[config.mk]
export PLATFORM = asap7
export DESIGN_NAME = fp_add_arbiter
export DESIGN_NICKNAME = d
export VERILOG_FILES = /design/src/rtl/fp_add_arbiter.sv
export SDC_FILE = /design/constraint.sdc
export NUM_CORES = 1
export LEC_CHECK = 0
export ABC_AREA = 1
export BUFFER_PORTS_ARGS = -buffer_cell BUFx2_ASAP7_75t_R
export CORE_ASPECT_RATIO = 0.75
export CORE_MARGIN = 1
export CORE_UTILIZATION = 60
export CORNER = WC
export CTS_BUF_LIST = BUFx2_ASAP7_75t_R
export DETAILED_ROUTE_END_ITERATION = 8
export PLACE_DENSITY = 0.82
export SYNTH_ARGS = -nofsm -noshare
export SYNTH_HDL_FRONTEND = slang
export SYNTH_HIERARCHICAL = 1
export SYNTH_MINIMUM_KEEP_SIZE = 0
export SYNTH_SLANG_ARGS = --single-unit
[constraint.sdc]
# times in ps, capacitances in fF
create_clock -name clk -period 5230 [get_ports clk]
set_clock_uncertainty 15 [all_clocks]
set_input_delay 523 -clock clk [delete_from_list [all_inputs] [get_ports clk]]
set_output_delay 523 -clock clk [all_outputs]
set_load 2 [all_outputs]
[src/rtl/fp_add_arbiter.sv]
// Two-requester arbiter sharing one half-precision adder (IDLE/EXEC/DONE).
// Define FP_ARB_FIXED_PRIO_EN for fixed priority (req0 wins ties).
module fp_adder16 (
  input  logic [15:0] a_i,
  input  logic [15:0] b_i,
  output logic [15:0] sum_o
);
  logic [15:0] l, s;
  logic [4:0]  el, es, d;
  logic [10:0] ml, ms, msh, norm;
  logic [11:0] acc;
  logic [3:0]  lz;

  always_comb begin
    if (a_i[14:0] >= b_i[14:0]) begin
      l = a_i;
      s = b_i;
    end else begin
      l = b_i;
      s = a_i;
    end
    el   = (l[14:10] == 5'd0) ? 5'd1 : l[14:10];
    es   = (s[14:10] == 5'd0) ? 5'd1 : s[14:10];
    ml   = {|l[14:10], l[9:0]};
    ms   = {|s[14:10], s[9:0]};
    d    = el - es;
    msh  = (d > 5'd11) ? 11'd0 : (ms >> d);
    if (l[15] == s[15])
      acc = {1'b0, ml} + {1'b0, msh};
    else
      acc = {1'b0, ml} - {1'b0, msh};
    lz = 4'd0;
    for (int i = 0; i <= 10; i++)
      if (acc[i]) lz = 4'(10 - i);
    norm  = 11'd0;
    sum_o = 16'h0000;
    if (acc == 12'd0) begin
      sum_o = 16'h0000;
    end else if (acc[11]) begin
      sum_o = {l[15], el + 5'd1, acc[10:1]};
    end else if (el > {1'b0, lz}) begin
      norm  = acc[10:0] << lz;
      sum_o = {l[15], el - {1'b0, lz}, norm[9:0]};
    end else begin
      // result falls into the subnormal range
      norm  = acc[10:0] << (el - 5'd1);
      sum_o = {l[15], 5'd0, norm[9:0]};
    end
  end
endmodule

module fp_add_arbiter #(
  parameter logic RR_INIT = 1'b0
) (
  input  logic        clk,
  input  logic        reset,
  input  logic        req0_valid,
  input  logic [15:0] req0_a,
  input  logic [15:0] req0_b,
  input  logic        req1_valid,
  input  logic [15:0] req1_a,
  input  logic [15:0] req1_b,
  output logic        req0_ready,
  output logic        req1_ready,
  output logic        rsp0_valid,
  output logic        rsp1_valid,
  output logic [15:0] rsp_sum,
  output logic        busy
);
  typedef enum logic [1:0] {
    IDLE = 2'd0,
    EXEC = 2'd1,
    DONE = 2'd2
  } state_t;

  state_t      state_q, state_d;
  logic [15:0] a_q, b_q, sum_q, add_sum;
  logic        gnt_q, ptr_q;
  logic        any_v, pick1, grant;

  assign any_v = req0_valid | req1_valid;

`ifdef FP_ARB_FIXED_PRIO_EN
  assign pick1 = req1_valid & ~req0_valid;
  logic unused_ptr;
  assign unused_ptr = ptr_q;
`else
  // ptr_q holds the last winner; on a tie the other side goes
  assign pick1 = (req0_valid & req1_valid) ? ~ptr_q : req1_valid;
`endif

  assign grant = (state_q == IDLE) & any_v & ~reset;

  fp_adder16 u_add (
    .a_i   (a_q),
    .b_i   (b_q),
    .sum_o (add_sum)
  );

  always_ff @(posedge clk) begin
    if (reset) begin
      state_q <= IDLE;
      a_q     <= 16'h0000;
      b_q     <= 16'h0000;
      sum_q   <= 16'h0000;
      gnt_q   <= 1'b0;
      ptr_q   <= RR_INIT;
    end else begin
      state_q <= state_d;
      if (grant) begin
        a_q   <= pick1 ? req1_a : req0_a;
        b_q   <= pick1 ? req1_b : req0_b;
        gnt_q <= pick1;
        ptr_q <= pick1;
      end
      if (state_q == EXEC)
        sum_q <= add_sum;
    end
  end

  always_comb begin
    state_d = state_q;
    unique case (state_q)
      IDLE:    if (any_v) state_d = EXEC;
      EXEC:    state_d = DONE;
      DONE:    state_d = IDLE;
      default: state_d = IDLE;
    endcase
  end

  always_comb begin
    req0_ready = grant & ~pick1;
    req1_ready = grant & pick1;
    rsp0_valid = (state_q == DONE) & ~reset & ~gnt_q;
    rsp1_valid = (state_q == DONE) & ~reset & gnt_q;
    busy       = (state_q != IDLE);
    rsp_sum    = sum_q;
  end
endmodule

==> impl_metrics.toml, run 1 <==
[layout]
nets = 1372
antenna_cells = 0
final_layout_size_suffix_gt1_share_pct = 17.9
syn_to_final_growth_pct = 3.13
finish.utilization_pct = 63.1
final_area_um2 = 137

[grt]
grt_first_pass_wirelength_um = 4340
grt_max_degree = 42
grt-ovfl-total = 0
grt_pass1_vias = 9391
grt_use_total_pct = 11.1

[yosys]
synth_cell_types = 39
yosysSeqAreaShare_pct = 11.2
yosys_register_bits = 51
synth_nets = 1330
synth_most_common_cell = "INVx1"
yosys.area.top_type = "AOI21x1"
synth_ff_type = "DFFHQNx1"
synth_top_area_share_pct = 18.1
syn_inst = 1260
async_flop_share_pct = 0
synth_area_um2 = 133
postSynthAreaPerCell_um2 = 0.105
synth_common_cells = "218 x INVx1, 206 x AOI21x1, 155 x OAI21x1"
yosys_warnings = 33
synth_area_leaders = "AOI21x1 18%, OAI21x1 14%, DFFHQNx1 11%"

[status]
status = "complete, no violations"

[sta]
final_hold_viol_count = 0
slew_viol_final = 0
finalCriticalPeriod_ps = 2262
final-setup-viol-count = 0
timing.fmax_ghz = 0.442
worst_pin_slew_ps = 271
timing.final.ws_setup_ps = 2968
slew_headroom_pct = 15.3
min_period_over_period_pct = 43.2
fin_tns_setup_ps = 0
rsz0062_at_grt = "no"

[floorplan]
io_pins = 89
die-area_um2 = 286
initial_utilization_pct = 61.2
die_w_um = 19.2
die_y_um = 14.9
rows = 47
core_um2 = 217

[place]
post_dp_cell_area_um2 = 136
dp_slack_ps = 3008
port_buffers = 88
gp_congestion = 0.600
dp_hpwl_um = 2200

[worst_setup_path]
path_class = "reg -> reg"
crit_top_cell = "NAND2x1"
cp.arrival_ps = 2319
critical_path.slowest_cell = "NAND2x1"
crit_required_ps = 5287
cp_max_fo = 13
startpoint_type = "flip-flop"
slowest_delay_ps = 127
crit_path_end_kind = "flip-flop"

[run]
cap_violations = 0

[clocking]
cts.sinks = 51
clk_pin_slew_ps = 87
cts_setup_buffers = 0
cts-root-buf = "BUFx2"
clock_latency_ps = 96
htreeDepth = 2
cts_inserted_buffers = 5
cts.repair.resized = 0
cts_tree = "done"
cts_hold_buf = 0
clock_path_buffers = 2

[detailed_routing]
routed_wl_um = 2550
drt_iter0_markers = 177
avgViaCountPerCell = 7.18
first_pass_iters = 4
drc = 0
ant_nets = 0
routed-wl-m3_um = 1280
m2_length_um = 974
route.m4.wl_um = 257
avgRoutedWirePerCell_um = 1.83
via_count = 10000

[min_path]
hp-class = "reg -> reg"
cells in the final DEF (no fill, tap or decap), types with 2 or more instances in the layout:
master	Yosys	layout
OAI21x1	155	155
INVx4	2	2
NOR2x1	133	133
AOI21x1	206	206
BUFx2	32	99
AND4x1	2	2
DFFHQNx1	51	51
INVx1	218	218
NAND2x2	30	30
NOR3x1	14	14
AND3x1	38	38
AND2x2	16	16
XNOR2x2	12	12
OA21x2	9	9
INVx3	2	3
FAx1	2	2
OR2x2	3	3
NAND2x1	132	132
OR3x1	24	24
AO32x1	2	2
XNOR2x1	3	3
AOI211x1	2	2
NAND3x1	37	37
NOR2x2	10	10
XOR2x2	28	28
MAJx2	2	2
INVx2	11	12
OA211x2	2	2
AO21x1	44	44
OAI22x1	5	5
through the flow:
stage	instances	hold slack, ps
finish	1397	87.9
global route	1397	91.8
CTS	1397	87.5
detailed placement	1389	88.5
global placement	1389	88.5
floorplan	1260	84.1
flip-flops by register name, summed over array words and instances, names as in the netlist:
| signal | count |
|---|---|
| a_q | 16 |
| b_q | 16 |
| rsp_sum | 16 |
| state_q | 2 |
| ptr_q | 1 |
cell families after synthesis:
group / synth area share, %
AO/OA/AOI/OAI: 36.8
buffers and inverters: 12.5
XOR/XNOR: 5.22
flip-flops: 11.2
adder cells (fa/ha/maj): 0.505
AND/OR/NAND/NOR: 33.8
layout make-up:
| cell class | instances | area (µm²) |
|---|---|---|
| Clock buffer | 5 | 0.365 |
| Clock inverter | 3 | 0.233 |
| Fill cell | 1173 | 80.2 |
| Inverter | 233 | 10.5 |
| Multi-Input combinational cell | 916 | 101 |
| Sequential cell | 51 | 14.9 |
| Tap cell | 94 | 2.74 |
| Timing Repair Buffer | 95 | 6.94 |
worst max-delay path: cells and delay by family (launching register included):
kind | cells | cell delay [ps]
and+or+nand+nor | 25 | 967
AOI/OAI and AO/OA | 11 | 685
buffers and inverters | 7 | 333
xor gates and xnor gates | 2 | 127
DFF | 1 | 92
final timing paths:
check / start / cells past startpoint / slack [ps] / end
hold / removal: a_q[0] / 3 / 88 / a_q[0]
setup / recovery: b_q[12] / 45 / 2968 / rsp_sum[1]
hold reg to reg: a_q[0] / 3 / 88 / a_q[0]
setup reg to reg: b_q[12] / 45 / 2968 / rsp_sum[1]
metal layers:
layer  track usage [%]  share of wire (%)  up-vias
M7                   0                  0        -
M1                   -                  -     4125
M4                2.68                 10       61
M2                26.4                 38     5372
M6                   0                  0        0
M3                23.3                 50      474
M5                1.06                1.4        0
Power of run 1 is left out: the tool's default activity adds up to more than one toggle a clock period on the data nets, which glitch-free logic cannot reach.
==> inputs of run 2 (changes only) <==
ABC_AREA = 0   (was 1)
clock period = 2160 ps   (was 5230 ps; I/O delays follow)
==> impl_metrics.toml, run 2 <==
[sta]
worst_pin_slew_ps = 270
rsz0062_at_grt = "no"
final-setup-viol-count = 0
min_period_over_period_pct = 95.1
finalCriticalPeriod_ps = 2054
slew_viol_final = 0
timing.fmax_ghz = 0.487
final_hold_viol_count = 0
fin_tns_setup_ps = 0
slew_headroom_pct = 15.5

[clocking]
htreeDepth = 2
cts.repair.resized = 0
clock_path_buffers = 2
cts_setup_buffers = 0
clock_latency_ps = 98
cts_tree = "done"
cts_inserted_buffers = 5
cts_hold_buf = 0
clk_pin_slew_ps = 92
cts.sinks = 51
cts-root-buf = "BUFx2"

[yosys]
yosysSeqAreaShare_pct = 12.5
yosys_warnings = 33
synth_cell_types = 51
yosys.area.top_type = "DFFHQNx1"
yosys_register_bits = 51
synth_nets = 1129
synth_top_area_share_pct = 12.5
syn_inst = 1059
synth_area_leaders = "DFFHQNx1 13%, AO21x1 8.0%, OA211x2 7.6%"
synth_area_um2 = 119
synth_ff_type = "DFFHQNx1"
postSynthAreaPerCell_um2 = 0.112
synth_common_cells = "109 x AO21x1, 94 x INVx1, 83 x NAND2x1"
synth_most_common_cell = "AO21x1"
async_flop_share_pct = 0

[floorplan]
die_w_um = 18.2
core_um2 = 192
initial_utilization_pct = 61.7
die_y_um = 14.2
die-area_um2 = 259
io_pins = 89
rows = 44

[worst_setup_path]
path_class = "reg -> reg"
critical_path.slowest_cell = "AND4x2"
cp_max_fo = 34
cp.arrival_ps = 2138
rr_worst_depth = 29
path_buf_inv = 2
slowest_delay_ps = 129
crit_path_end_kind = "flip-flop"
r2r_start = "b_q[13]"
startpoint_type = "flip-flop"
r2r_setup_slack_ps = 106
r2r_end = "rsp_sum[6]"
cp_top_family = "simple AND/OR/NAND/NOR gates"
crit_required_ps = 2244

[grt]
grt_first_pass_wirelength_um = 4080
grt-ovfl-total = 0
grt_max_degree = 52
grt_use_total_pct = 12.0
grt_pass1_vias = 8364

[layout]
multi_input_area_um2 = 87.6
final_common_cell = "AO21x1"
syn_to_final_growth_pct = -1.31
final_area_um2 = 117
nets = 1110
fillers = 1040
finalNonFillerCells = 1129
final_layout_size_suffix_gt1_share_pct = 38.8
seq_area_um2 = 14.9
antenna_cells = 0
final_cell_mix = "109 x AO21x1, 100 x BUFx2, 93 x INVx1"

[run]
cap_violations = 0

[detailed_routing]
drt_iter0_markers = 300
routed_wl_um = 2600
avgViaCountPerCell = 8.51
drc = 0
via_count = 9611
avgRoutedWirePerCell_um = 2.31
ant_nets = 0
first_pass_iters = 4

[status]
status = "complete, no violations"

[min_path]
whs_path_depth = 2
hp-class = "reg -> reg"
hold_start = "a_q[9]"
min_to = "a_q[9]"

[place]
dp_hpwl_um = 2070
dp_cells = 1121
port_buffers = 88
post_dp_cell_area_um2 = 116
gp_congestion = 0.643
run 2: cell types whose count changed after synthesis, moves of 37 or more:
cell and delta:
AOI21x1 -177, INVx1 -124, NOR2x1 -106, NAND2x1 -49, AND2x2 +58, OAI21x1 -144, AO21x1 +65, OA211x2 +75
OR4x1 +37
run 2: logic make-up (layout without fill, tap and decap cells):
kind of cell	after synthesis	count (layout)	synth area share, %
compound gates	354	354	36.2
simple gates	374	374	29.1
fa+ha+maj	11	11	1.34
xor+xnor	52	52	7.14
buf+inv	217	199	13.7
flops	51	51	12.5
run 2: area by class of cell:
type	instances	share of cell area [%]
clock inverters	3	0.473
multi-input cells	791	74.8
flip-flops and latches	51	12.7
inverters	95	3.57
repair buffers	96	5.99
clock buffers	5	0.311
well taps	88	2.19
run 2: worst max path at each step:
stage | startpoint | end | slack [ps] | cells after the start
global route | b_q[13] | rsp_sum[6] | 53 | 29
CTS | b_q[13] | rsp_sum[6] | 145 | 29
global placement | a_q[5] | rsp_sum[5] | 199 | 31
finish | b_q[13] | rsp_sum[6] | 106 | 29
floorplan | a_q[12] | rsp_sum[6] | 405 | 36
detailed placement | a_q[5] | rsp_sum[6] | 165 | 30
run 2: routing by layer:
layer | track usage, % | share of wire (%) | wire length, µm | vias up
M1 | - | - | - | 3725
M2 | 31.6 | 39 | 1010 | 4980
M3 | 21.9 | 44 | 1160 | 834
M4 | 3.15 | 15 | 384 | 70
M5 | 1.49 | 1.7 | 45 | 2
M6 | 0 | 0.077 | 2 | 0
M7 | 0 | 0 | 0 | -
run 2: worst reg2reg max path: cells and delay by family (launching register included):
kind	cells	stage delay, ps
flops	1	104
fa+ha+maj	1	85
buf+inv	2	100
compound gates	10	553
simple gates	14	1012
xor+xnor	2	189
run 2: through the flow:
step / hold slack, ps / utilization [%] / setup slack (ps)
final: 107 / 60.8 / 106
after global routing: 110 / 60.8 / 53.4
after CTS: 107 / 60.8 / 145
after detailed placement: 109 / 60.4 / 165
after global placement: 109 / 60.4 / 199
after floorplan: 132 / - / 405
Power of run 2 is left out for the same reason.
==> inputs of run 3 (changes only) <==
CORE_ASPECT_RATIO = 0.7   (was 0.75)
==> impl_metrics.toml, run 3 (synthesis results as in run 2) <==
[status]
status = "complete, no violations"

[worst_setup_path]
rr_worst_depth = 31
crit_top_cell = "XNOR2x2"
cp_max_fo = 23
slowest_delay_ps = 122
path_class = "reg -> reg"
crit_start = "b_q[13]"
crit_required_ps = 2222
startpoint_type = "flip-flop"
critical_path.slowest_cell = "OR4x1"
r2r_start = "b_q[13]"
cp.arrival_ps = 2125
r2r_end = "rsp_sum[5]"
r2r_setup_slack_ps = 97
crit_path_end_kind = "flip-flop"

[sta]
timing.fmax_ghz = 0.485
min_period_over_period_pct = 95.5
finalCriticalPeriod_ps = 2063
slew_viol_final = 0
worst_pin_slew_ps = 263
timing.final.ws_setup_ps = 96.6
final-setup-viol-count = 0
final_hold_viol_count = 0
slew_headroom_pct = 17.7
rsz0062_at_grt = "no"
fin_tns_setup_ps = 0

[layout]
nets = 1111
final_layout_size_suffix_gt1_share_pct = 38.9
finalNonFillerCells = 1128
final_cell_mix = "109 x AO21x1, 101 x BUFx2, 93 x INVx1"
finish.utilization_pct = 60.3
final_common_cell = "AO21x1"
antenna_cells = 0
syn_to_final_growth_pct = -1.30

[detailed_routing]
via_count = 9728
route.m4.wl_um = 403
drc = 0
m2_length_um = 1000
avgViaCountPerCell = 8.62
avgRoutedWirePerCell_um = 2.31
routed-wl-m3_um = 1150
routed_wl_um = 2610
drt_iter0_markers = 307
ant_nets = 0
first_pass_iters = 4

[clocking]
htreeDepth = 2
cts-root-buf = "BUFx2"
cts_hold_buf = 0
cts_tree = "done"
clock_path_buffers = 2
cts_setup_buffers = 0
cts.sinks = 51
cts_inserted_buffers = 5
clock_latency_ps = 99
clk_pin_slew_ps = 91
cts.repair.resized = 0

[place]
dp_hpwl_um = 2070
dp_slack_ps = 152
gp_congestion = 0.636
dp_cells = 1120
port_buffers = 88

[floorplan]
initial_utilization_pct = 61.1
io_pins = 89
core_um2 = 194
die_y_um = 13.8
die-area_um2 = 259
rows = 43
die_w_um = 18.8

[run]
cap_violations = 0

[grt]
grt_first_pass_wirelength_um = 4080
grt_pass1_vias = 8238
grt_max_degree = 52
grt-ovfl-total = 0
grt_use_total_pct = 11.9

[min_path]
hold_start = "a_q[3]"
hp-class = "reg -> reg"
whs_path_depth = 2
min_to = "a_q[3]"
run 3: metal layers:
metal	GRT usage [%]	part of all wire (%)	up-vias
M2	31.7	38	5108
M5	1.66	1.9	4
M3	20.6	44	810
M4	4.57	15	77
M6	0	0.077	0
M7	0	0	-
M1	-	-	3729
run 3: layout make-up:
cell class                 instances  area (µm²)
fill                            1026        77.2
clock buffer                       5       0.365
tap                               86        2.51
timing repair buffer              97        7.09
multi-input combinational        791        87.6
inverter                          95        4.18
sequential                        51        14.9
clock inverter                     3       0.554
run 3: worst max path at each step:
stage / depth (start not counted) / end / slack (ps)
detailed placement: 30 / rsp_sum[6] / 152
global placement: 31 / rsp_sum[5] / 180
global route: 30 / rsp_sum[6] / 40
floorplan: 36 / rsp_sum[6] / 405
CTS: 30 / rsp_sum[6] / 131
finish: 31 / rsp_sum[5] / 97
run 3: critical path: cells and delay by family (launching register included):
family	cells	cell delay, ps
AO/OA/AOI/OAI	12	619
XOR/XNOR	5	343
adder cells (fa/ha/maj)	1	84
buffers and inverters	3	211
flip-flops	1	104
AND/OR/NAND/NOR	10	650
run 3: through the flow:
| stage | area, µm² | hold slack (ps) |
|---|---|---|
| floorplan | 119 | 132 |
| global placement | 116 | 109 |
| detailed placement | 116 | 109 |
| CTS | 117 | 108 |
| global route | 117 | 110 |
| finish | 117 | 107 |
Power of run 3 is left out for the same reason.
